File: config.mk
export PLATFORM = ihp-sg13g2
export DESIGN_NAME = fft_sm_unit_flat
export DESIGN_NICKNAME = d
export VERILOG_FILES = /design/src/rtl/fft_sm_unit_if.sv /design/src/rtl/fft_sm_unit.sv /design/src/flat_wrapper.sv
export SDC_FILE = /design/constraint.sdc
export NUM_CORES = 2
export LEC_CHECK = 0
export ABC_AREA = 1
export BUFFER_PORTS_ARGS = -buffer_cell sg13g2_buf_4
export CAP_MARGIN = 20
export CORE_ASPECT_RATIO = 1.25
export CORE_UTILIZATION = 57
export CTS_CLUSTER_SIZE = 4
export DETAILED_ROUTE_END_ITERATION = 16
export PLACE_DENSITY = 0.73
export SLEW_MARGIN = 10
export SYNTH_ARGS = -nofsm -noshare
export SYNTH_HDL_FRONTEND = slang
export SYNTH_SLANG_ARGS = --single-unit
File: constraint.sdc
create_clock -name Clk -period 13.05 [get_ports Clk]
set_input_delay 0.6525 -clock Clk [delete_from_list [all_inputs] [get_ports Clk]]
set_output_delay 0.6525 -clock Clk [all_outputs]
set_load 0.005 [all_outputs]
File: src/rtl/fft_sm_unit_if.sv
// Handshake and display-path signals of the FFT controller.
interface fft_sm_unit_if;
    logic               Start;
    logic [7:0]         Inspect;
    logic signed [15:0] Result;
    logic               ActivateSSD;
    logic               Ready;
    logic               Done;

    modport master (
        output Start,
        output Inspect,
        input  Result,
        input  ActivateSSD,
        input  Ready,
        input  Done
    );

    modport slave (
        input  Start,
        input  Inspect,
        output Result,
        output ActivateSSD,
        output Ready,
        output Done
    );
endinterface

File: src/rtl/fft_sm_unit.sv
// 16-point radix-2 DIT FFT over a fixed ROM waveform, computed in place,
// one butterfly per clock. The finished spectrum is held for the display.
//
// state | meaning
// IDLE  | waiting for Start, Ready=1
// LOAD  | 16 cycles, ROM copied into RAM in bit-reversed order
// CALC  | 32 cycles, 4 stages x 8 butterflies
// DONE  | spectrum frozen, Done=ActivateSSD=1, restart on a Start rising edge
module fft_sm_unit (
    input  logic          Clk,
    input  logic          Reset,
    fft_sm_unit_if.slave  bus
);

    typedef enum logic [1:0] {IDLE, LOAD, CALC, DONE} state_t;

    state_t             state;
    logic [4:0]         cnt;
    logic               start_q;
    logic               ready_r;
    logic               done_r;
    logic signed [15:0] ram_re [16];
    logic signed [15:0] ram_im [16];

    // ROM: alternating +64 / -64
    function automatic logic signed [7:0] rom_x(input logic [3:0] n);
        return n[0] ? -8'sd64 : 8'sd64;
    endfunction

    function automatic logic [3:0] bitrev4(input logic [3:0] v);
        return {v[0], v[1], v[2], v[3]};
    endfunction

    // The down-counter runs 15..0 in LOAD and 31..0 in CALC; its complement
    // gives the up-counting load index / butterfly number.
    logic [3:0]         load_idx;
    logic [4:0]         bf;
    logic [1:0]         stg;
    logic [2:0]         j;
    logic [3:0]         p;
    logic [3:0]         q;
    logic [2:0]         tw;
    logic signed [15:0] wr;
    logic signed [15:0] wi;
    logic signed [7:0]  smp;

    assign load_idx = ~cnt[3:0];
    assign bf       = ~cnt;
    assign stg      = bf[4:3];
    assign j        = bf[2:0];
    assign smp      = rom_x(bitrev4(load_idx));

    // Butterfly addressing: top index p, partner p+h, twiddle index (p mod h)*(8/h)
    always_comb begin
        p  = 4'd0;
        tw = 3'd0;
        case (stg)
            2'd0: begin p = {j, 1'b0};                tw = 3'd0;             end
            2'd1: begin p = {j[2:1], 1'b0, j[0]};     tw = {j[0], 2'b00};    end
            2'd2: begin p = {j[2], 1'b0, j[1:0]};     tw = {j[1:0], 1'b0};   end
            default: begin p = {1'b0, j};             tw = j;                end
        endcase
        q = p | (4'd1 << stg);
    end

    // Twiddle constants W^k = cos - j*sin in Q2.14
    always_comb begin
        wr = 16'sd16384;
        wi = 16'sd0;
        case (tw)
            3'd0: begin wr =  16'sd16384; wi =  16'sd0;      end
            3'd1: begin wr =  16'sd15137; wi = -16'sd6270;   end
            3'd2: begin wr =  16'sd11585; wi = -16'sd11585;  end
            3'd3: begin wr =  16'sd6270;  wi = -16'sd15137;  end
            3'd4: begin wr =  16'sd0;     wi = -16'sd16384;  end
            3'd5: begin wr = -16'sd6270;  wi = -16'sd15137;  end
            3'd6: begin wr = -16'sd11585; wi = -16'sd11585;  end
            default: begin wr = -16'sd15137; wi = -16'sd6270; end
        endcase
    end

    logic signed [15:0] ar, ai, br, bi;
    logic signed [31:0] prr, pii, pri, pir;
    logic signed [31:0] sum_r, sum_i, sh_r, sh_i;
    logic signed [15:0] tr, ti;

    assign ar    = ram_re[p];
    assign ai    = ram_im[p];
    assign br    = ram_re[q];
    assign bi    = ram_im[q];
    assign prr   = wr * br;
    assign pii   = wi * bi;
    assign pri   = wr * bi;
    assign pir   = wi * br;
    // Round to nearest before dropping the 14 fraction bits
    assign sum_r = prr - pii + 32'sd8192;
    assign sum_i = pri + pir + 32'sd8192;
    assign sh_r  = sum_r >>> 14;
    assign sh_i  = sum_i >>> 14;
    assign tr    = sh_r[15:0];
    assign ti    = sh_i[15:0];

    // Sequencer with registered status outputs
    always_ff @(posedge Clk or negedge Reset) begin
        if (!Reset) begin
            state   <= IDLE;
            cnt     <= 5'd0;
            start_q <= 1'b0;
            ready_r <= 1'b1;
            done_r  <= 1'b0;
        end else begin
            start_q <= bus.Start;
            case (state)
                IDLE: if (bus.Start) begin
                    state   <= LOAD;
                    cnt     <= 5'd15;
                    ready_r <= 1'b0;
                end
                LOAD: if (cnt == 5'd0) begin
                    state <= CALC;
                    cnt   <= 5'd31;
                end else begin
                    cnt <= cnt - 5'd1;
                end
                CALC: if (cnt == 5'd0) begin
                    state  <= DONE;
                    done_r <= 1'b1;
                end else begin
                    cnt <= cnt - 5'd1;
                end
                DONE: if (bus.Start && !start_q) begin
                    state  <= LOAD;
                    cnt    <= 5'd15;
                    done_r <= 1'b0;
                end
                default: begin
                    state   <= IDLE;
                    ready_r <= 1'b1;
                    done_r  <= 1'b0;
                end
            endcase
        end
    end

    // Working RAM: load in bit-reversed order, then in-place butterflies
    always_ff @(posedge Clk) begin
        if (state == LOAD) begin
            ram_re[load_idx] <= {{8{smp[7]}}, smp};
            ram_im[load_idx] <= 16'sd0;
        end else if (state == CALC) begin
            ram_re[p] <= ar + tr;
            ram_im[p] <= ai + ti;
            ram_re[q] <= ar - tr;
            ram_im[q] <= ai - ti;
        end
    end

    // Display outputs; Result is forced to zero outside DONE
    always_comb begin
        bus.Ready       = ready_r;
        bus.Done        = done_r;
        bus.ActivateSSD = done_r;
        bus.Result      = 16'sd0;
        if (done_r)
            bus.Result = bus.Inspect[4] ? ram_im[bus.Inspect[3:0]] : ram_re[bus.Inspect[3:0]];
    end

endmodule

File: src/flat_wrapper.sv
// flat-port wrapper written by rule: the top's interface ports become plain ports
module fft_sm_unit_flat 
  (Clk, Reset, bus_Start, bus_Inspect, bus_Result, bus_ActivateSSD, bus_Ready, bus_Done);
  fft_sm_unit_if bus_i ();
  input  logic Clk;
  input  logic Reset;
  input wire logic [$bits(bus_i.Start)-1:0] bus_Start;
  input wire logic [$bits(bus_i.Inspect)-1:0] bus_Inspect;
  output wire logic [$bits(bus_i.Result)-1:0] bus_Result;
  output wire logic [$bits(bus_i.ActivateSSD)-1:0] bus_ActivateSSD;
  output wire logic [$bits(bus_i.Ready)-1:0] bus_Ready;
  output wire logic [$bits(bus_i.Done)-1:0] bus_Done;
  assign bus_i.Start = bus_Start;
  assign bus_i.Inspect = bus_Inspect;
  assign bus_Result = bus_i.Result;
  assign bus_ActivateSSD = bus_i.ActivateSSD;
  assign bus_Ready = bus_i.Ready;
  assign bus_Done = bus_i.Done;
  fft_sm_unit u_core (.Clk(Clk), .Reset(Reset), .bus(bus_i));
endmodule
* Yosys cells after proc, flatten, opt, wreduce, memory -nomap -nowiden
Memories as Yosys holds them, arrays and structs flattened.
Cells that the tools add are included.
** Word-level totals
- Memory bits (writable) :: 512
- Output and inout bits :: 19
- Logic and storage cells :: 86
- Memories :: 2
- Flip-flop bits (word level) :: 10
** Cells by class
- Add/subtract/negate cells :: 9
- Equality and inequality tests :: 16
- Mux-type cells :: 31
- $mul :: 4
- Reductions and logical operators :: 15
- Bitwise operators :: 3
- Shift operators :: 1
** Memories
- u_core.ram_im :: words 16, width 16, rd ports 3, clocked after memory_dff 0, wr ports 2, line fft_sm_unit.sv:23 : logic signed [15:0] ram_im [16];
- u_core.ram_re :: words 16, width 16, rd ports 3, clocked after memory_dff 0, wr ports 2, line fft_sm_unit.sv:22 : logic signed [15:0] ram_re [16];
** Operator list (number)
- 16-bit by 16-bit multiplier with 30-bit output :: 4
- 16-bit one-hot mux with 7 select lines :: 1
- 16-bit two-way mux :: 4
- 16-bit one-hot mux with 4 select lines :: 1
- 30-bit by 15-bit adder with 30-bit output, second input constant :: 2
- 16-bit adder :: 2
- 16-bit OR reduction :: 2
- 16-bit subtractor :: 2
- 30-bit adder :: 1
- 30-bit subtractor :: 1
- 5-bit two-way mux :: 4
- 5-bit one-hot mux with 4 select lines :: 1
- 4-bit one-hot mux with 3 select lines :: 1
- 3-bit equality test, second input constant :: 3
- 1-bit two-way mux :: 9
- 3-bit one-hot mux with 3 select lines :: 1
- 2-bit two-way mux :: 4
- 4-bit two-way mux :: 2
- 8-bit two-way mux :: 1
- 2-bit one-hot mux with 4 select lines :: 1
- 2-bit equality test, second input constant :: 3
- 3-bit by 2-bit equality test with 1-bit output, second input constant :: 2
- 2-bit by 1-bit inequality test with 1-bit output, second input constant :: 3
- 3-bit AND reduction :: 2
- 18 further kinds :: 22

* Longest topological paths before layout
- Depth after elaboration :: 11
- Gate-level depth with buffers :: 93
- Depth with buffers taken out :: 83

* Worst setup path after synthesis
Ideal clock, no wire load.
- Path type :: register to register
- Start point :: reg u_core.cnt[4]
- End point :: mem u_core.ram_im[0][14]
- Arrival time :: 5.827 ns
- Setup time :: 0.122 ns
- Stages on the path, launching flop included :: 72
- Clock period less this slack :: 5.949 ns
- Required time :: 12.928 ns
- Path slack :: 7.101 ns
- Path through :: dfrbpq_1 buf_16 nand2_2 nand2_2 buf_8 inv_4 buf_16 nor2_2 buf_8 buf_16 buf_16 buf_16 buf_16 buf_16 buf_16 a22oi_1 and2_1 nand3b_1 [36 not listed] a21oi_2 o21ai_1 nand3_1 nand2_2 nand2_2 nand2_2 xor2_1 nand2b_2 buf_8 nand2_2 nand2b_2 nand3_1 nand2_1 nor2_1 nor3_2 buf_8 buf_16 mux2_1
** RTL lines
- start, declared :: line fft_sm_unit.sv:18 : logic [4:0] cnt;
- start signal, assigned :: line fft_sm_unit.sv:123 : cnt <= cnt - 5'd1;
- start signal, assigned :: line fft_sm_unit.sv:129 : cnt <= cnt - 5'd1;
- end, declared :: line fft_sm_unit.sv:23

==> metrics.cfg <==
[outcome]
outcome=finished with violations
violations=max-fanout violations

[sta]
setup_violations=0
min_period_ps=9820
min_period_over_period=0.753
final.setup_skew_ps=27.0
fanout_violations=1
final.hold.worst_slack_ps=291
hold_violations=0
unrepaired_setup_endpoints_after_global_routing=no
setup_total_negative_slack_ps=0
relSlewSlack=0.504
final-max-slew-violation-count=0
timing.fmax_mhz=102
worst_pin_slew_ps=1240

[run]
maxCapViolations=0

[clock_tree]
maximum_buffer_depth_of_the_clock_tree=4
cts_tree=built
count_of_clock_tree_sinks=522
cts_hold_repair.buffers=0
clkSlewWorstSetupHoldPaths_ps=20
h-tree-depth=5
clkLatencyLatePin_ps=430
cts_inserted_buffers=180
cts.repair.resized=0
cts_root_buffer=sg13g2_buf_16
post-cts-setup-buffers=0

[critical_path]
critical-path-max-stage-delay_ps=540
timing.critical_path.arrival_ps=10110
critical_path.endpoint_type=flop
timing.critical_path.max_delay_family=simple AND/OR/NAND/NOR gates
critical_path_buf_inv_count=8
timing.critical_path.from_type=flop
worstPathRequired_ps=13330
critical_path.max_fanout=8
worst_path_most_repeated_cell=sg13g2_nand2_2
critical-path-slowest-cell=sg13g2_nand2_1
timing_worst_setup_path_type=reg -> reg

[yosys]
synth.area.mux_share=0.000482
area_leader_netlist=sg13g2_dfrbpq_1
synth_xor_xnor_area_share=0.159
synthDominantCellAreaShare=0.170
synth_compound_area_frac=0.193
synth.yosys.seq_area_share=0.170
largest_family_of_logic_cells_by_synthesized_area=simple AND/OR/NAND/NOR gates
number_of_different_library_cells_in_the_post_synthesis_netlist=39
synth_most_common_cell=sg13g2_nand2_1
netlist_area_before_placement_um2=150000
synth_top_flop_cell=sg13g2_dfrbpq_1
synthCells=13200
synth_top_cells_by_area=sg13g2_dfrbpq_1 17%, sg13g2_nand2_1 10%, sg13g2_xnor2_1 9.6%, sg13g2_a21oi_1 7.1%, sg13g2_o21ai_1 7.0%
yosys.area_share.simple=0.307
synth-warning-count=1
synth.cells.most_frequent=2162 x sg13g2_nand2_1, 1182 x sg13g2_a21oi_1, 1155 x sg13g2_o21ai_1
synth_area_per_cell_um2=11.4
synth.ff_latch_count=522

[floorplanning]
dieHeight_um=609
floorplan.die.width_um=495
die-area_um2=301000
ioPinCount=30
n_tap_cell=0
start_util=0.574
placementRows=151
fp.coreArea_um2=262000

[drt]
postRouteWirelength_mm=455
route.vias.total=93600
drc_errors=0
drtIter0Drc=10800
metal2_routed_length_mm=185
drt-vias-per-instance=6.94
detail_route.wl_per_cell_um=33.7
postRouteAntennaNets=0
wl_metal4_mm=91.1
detailroute.wirelength.metal3_mm=173
drt_pass1_iterations=5

[placed_design]
numPlacedInstances=13300
gpl.final_weighted_congestion=0.648
port_buffers=26
detailed_place_hpwl_mm=371

[global_route]
grt_pass1_wl_mm=643
antenna_found_initial=1
number_of_global_route_vias_before_repair=82000
largest_net_degree_at_the_start_of_global_routing=17
grt_remaining_overflow=0
global_route.usage.total=0.188

[layout]
insertedDiodeCount=0
syn2layout_area_growth_pct=-0.132
finish.cell_count_without_fillers=13500
nNetsFinal=13500
drive_above_1_share=0.0626

[worst_hold_path]
classification_of_the_worst_slack_hold_path=reg -> reg

==> registers in the layout (all words and copies together) (netlist names) <==
signal	flops
u_core.bus.Ready	1
u_core.start_q	1
u_core.ram_im	256
u_core.bus.ActivateSSD	1
u_core.cnt	5
u_core.state	2
u_core.ram_re	256
==> per-stage QoR <==
step	cell area [µm²]	setup WS, ps	utilization
2_1_floorplan	154000	7100	-
4_1_cts	150000	3460	0.574
6_report	150000	3230	0.574
5_1_grt	150000	2510	0.574
3_3_place_gp	142000	3620	0.542
3_5_place_dp	142000	3470	0.542
==> cell families after synthesis <==
kind of cell,after synthesis
AO/OA/AOI/OAI,3018
buffers and inverters,2427
flip-flops,522
other,1
multiplexers,4
AND/OR/NAND/NOR,5550
XOR/XNOR,1648
==> path summary, 6_finish.rpt <==
kind                                startpoint               endpoint  slack, ps  depth (start not counted)
max in group asynchronous                Reset        u_core.state[0]      12200                          2
max                              u_core.cnt[4]  u_core.ram_im[14][15]       3230                         62
max reg2reg                      u_core.cnt[4]  u_core.ram_im[14][15]       3230                         62
min                        u_core.ram_re[5][0]    u_core.ram_re[5][0]        290                          2
min in group asynchronous                Reset          u_core.cnt[1]        470                          1
min reg2reg                u_core.ram_re[5][0]    u_core.ram_re[5][0]        290                          2
==> worst reg2reg max path, delay by kind of cell (launching register included) <==
family	cells	stage delay (ps)
AND/OR/NAND/NOR	39	5240
buffers and inverters	8	1720
XOR/XNOR	10	1650
AO/OA/AOI/OAI	5	820
flip-flops	1	310
==> routing by layer <==
| layer | up-vias | GRT usage | share of wire |
|---|---|---|---|
| Metal5 | - | 0.00400 | 0.012 |
| Metal4 | 521 | 0.0694 | 0.20 |
| Metal3 | 8483 | 0.262 | 0.38 |
| Metal2 | 41600 | 0.438 | 0.41 |
| Metal1 | 42900 | - | - |
==> final cells by class <==
| type | instances | area [µm²] |
|---|---|---|
| Clock buffer | 183 | 8300 |
| Clock inverter | 1 | 7.26 |
| Fill cell | 15400 | 112000 |
| Inverter | 1147 | 6660 |
| Multi-Input combinational cell | 10200 | 99300 |
| Sequential cell | 522 | 25600 |
| Tie cell | 512 | 3720 |
| Timing Repair Buffer | 903 | 6740 |
==> layout by cell type (no fill, tap or decap), types with 100 or more instances in the layout <==
cell type,n
sg13g2_a21o_1,171
sg13g2_a21oi_1,1182
sg13g2_a22oi_1,458
sg13g2_and2_1,171
sg13g2_buf_1,876
sg13g2_buf_16,183
sg13g2_dfrbpq_1,522
sg13g2_inv_1,1044
sg13g2_nand2_1,2162
sg13g2_nand2_2,353
sg13g2_nand2b_1,245
sg13g2_nand3_1,1065
sg13g2_nor2_1,966
sg13g2_nor2_2,100
sg13g2_nor2b_1,252
sg13g2_o21ai_1,1155
sg13g2_tiehi,512
sg13g2_xnor2_1,992
sg13g2_xor2_1,656
Power is not shown: default switching activity piles up to over one toggle a cycle in this logic, so the estimate is an artifact.
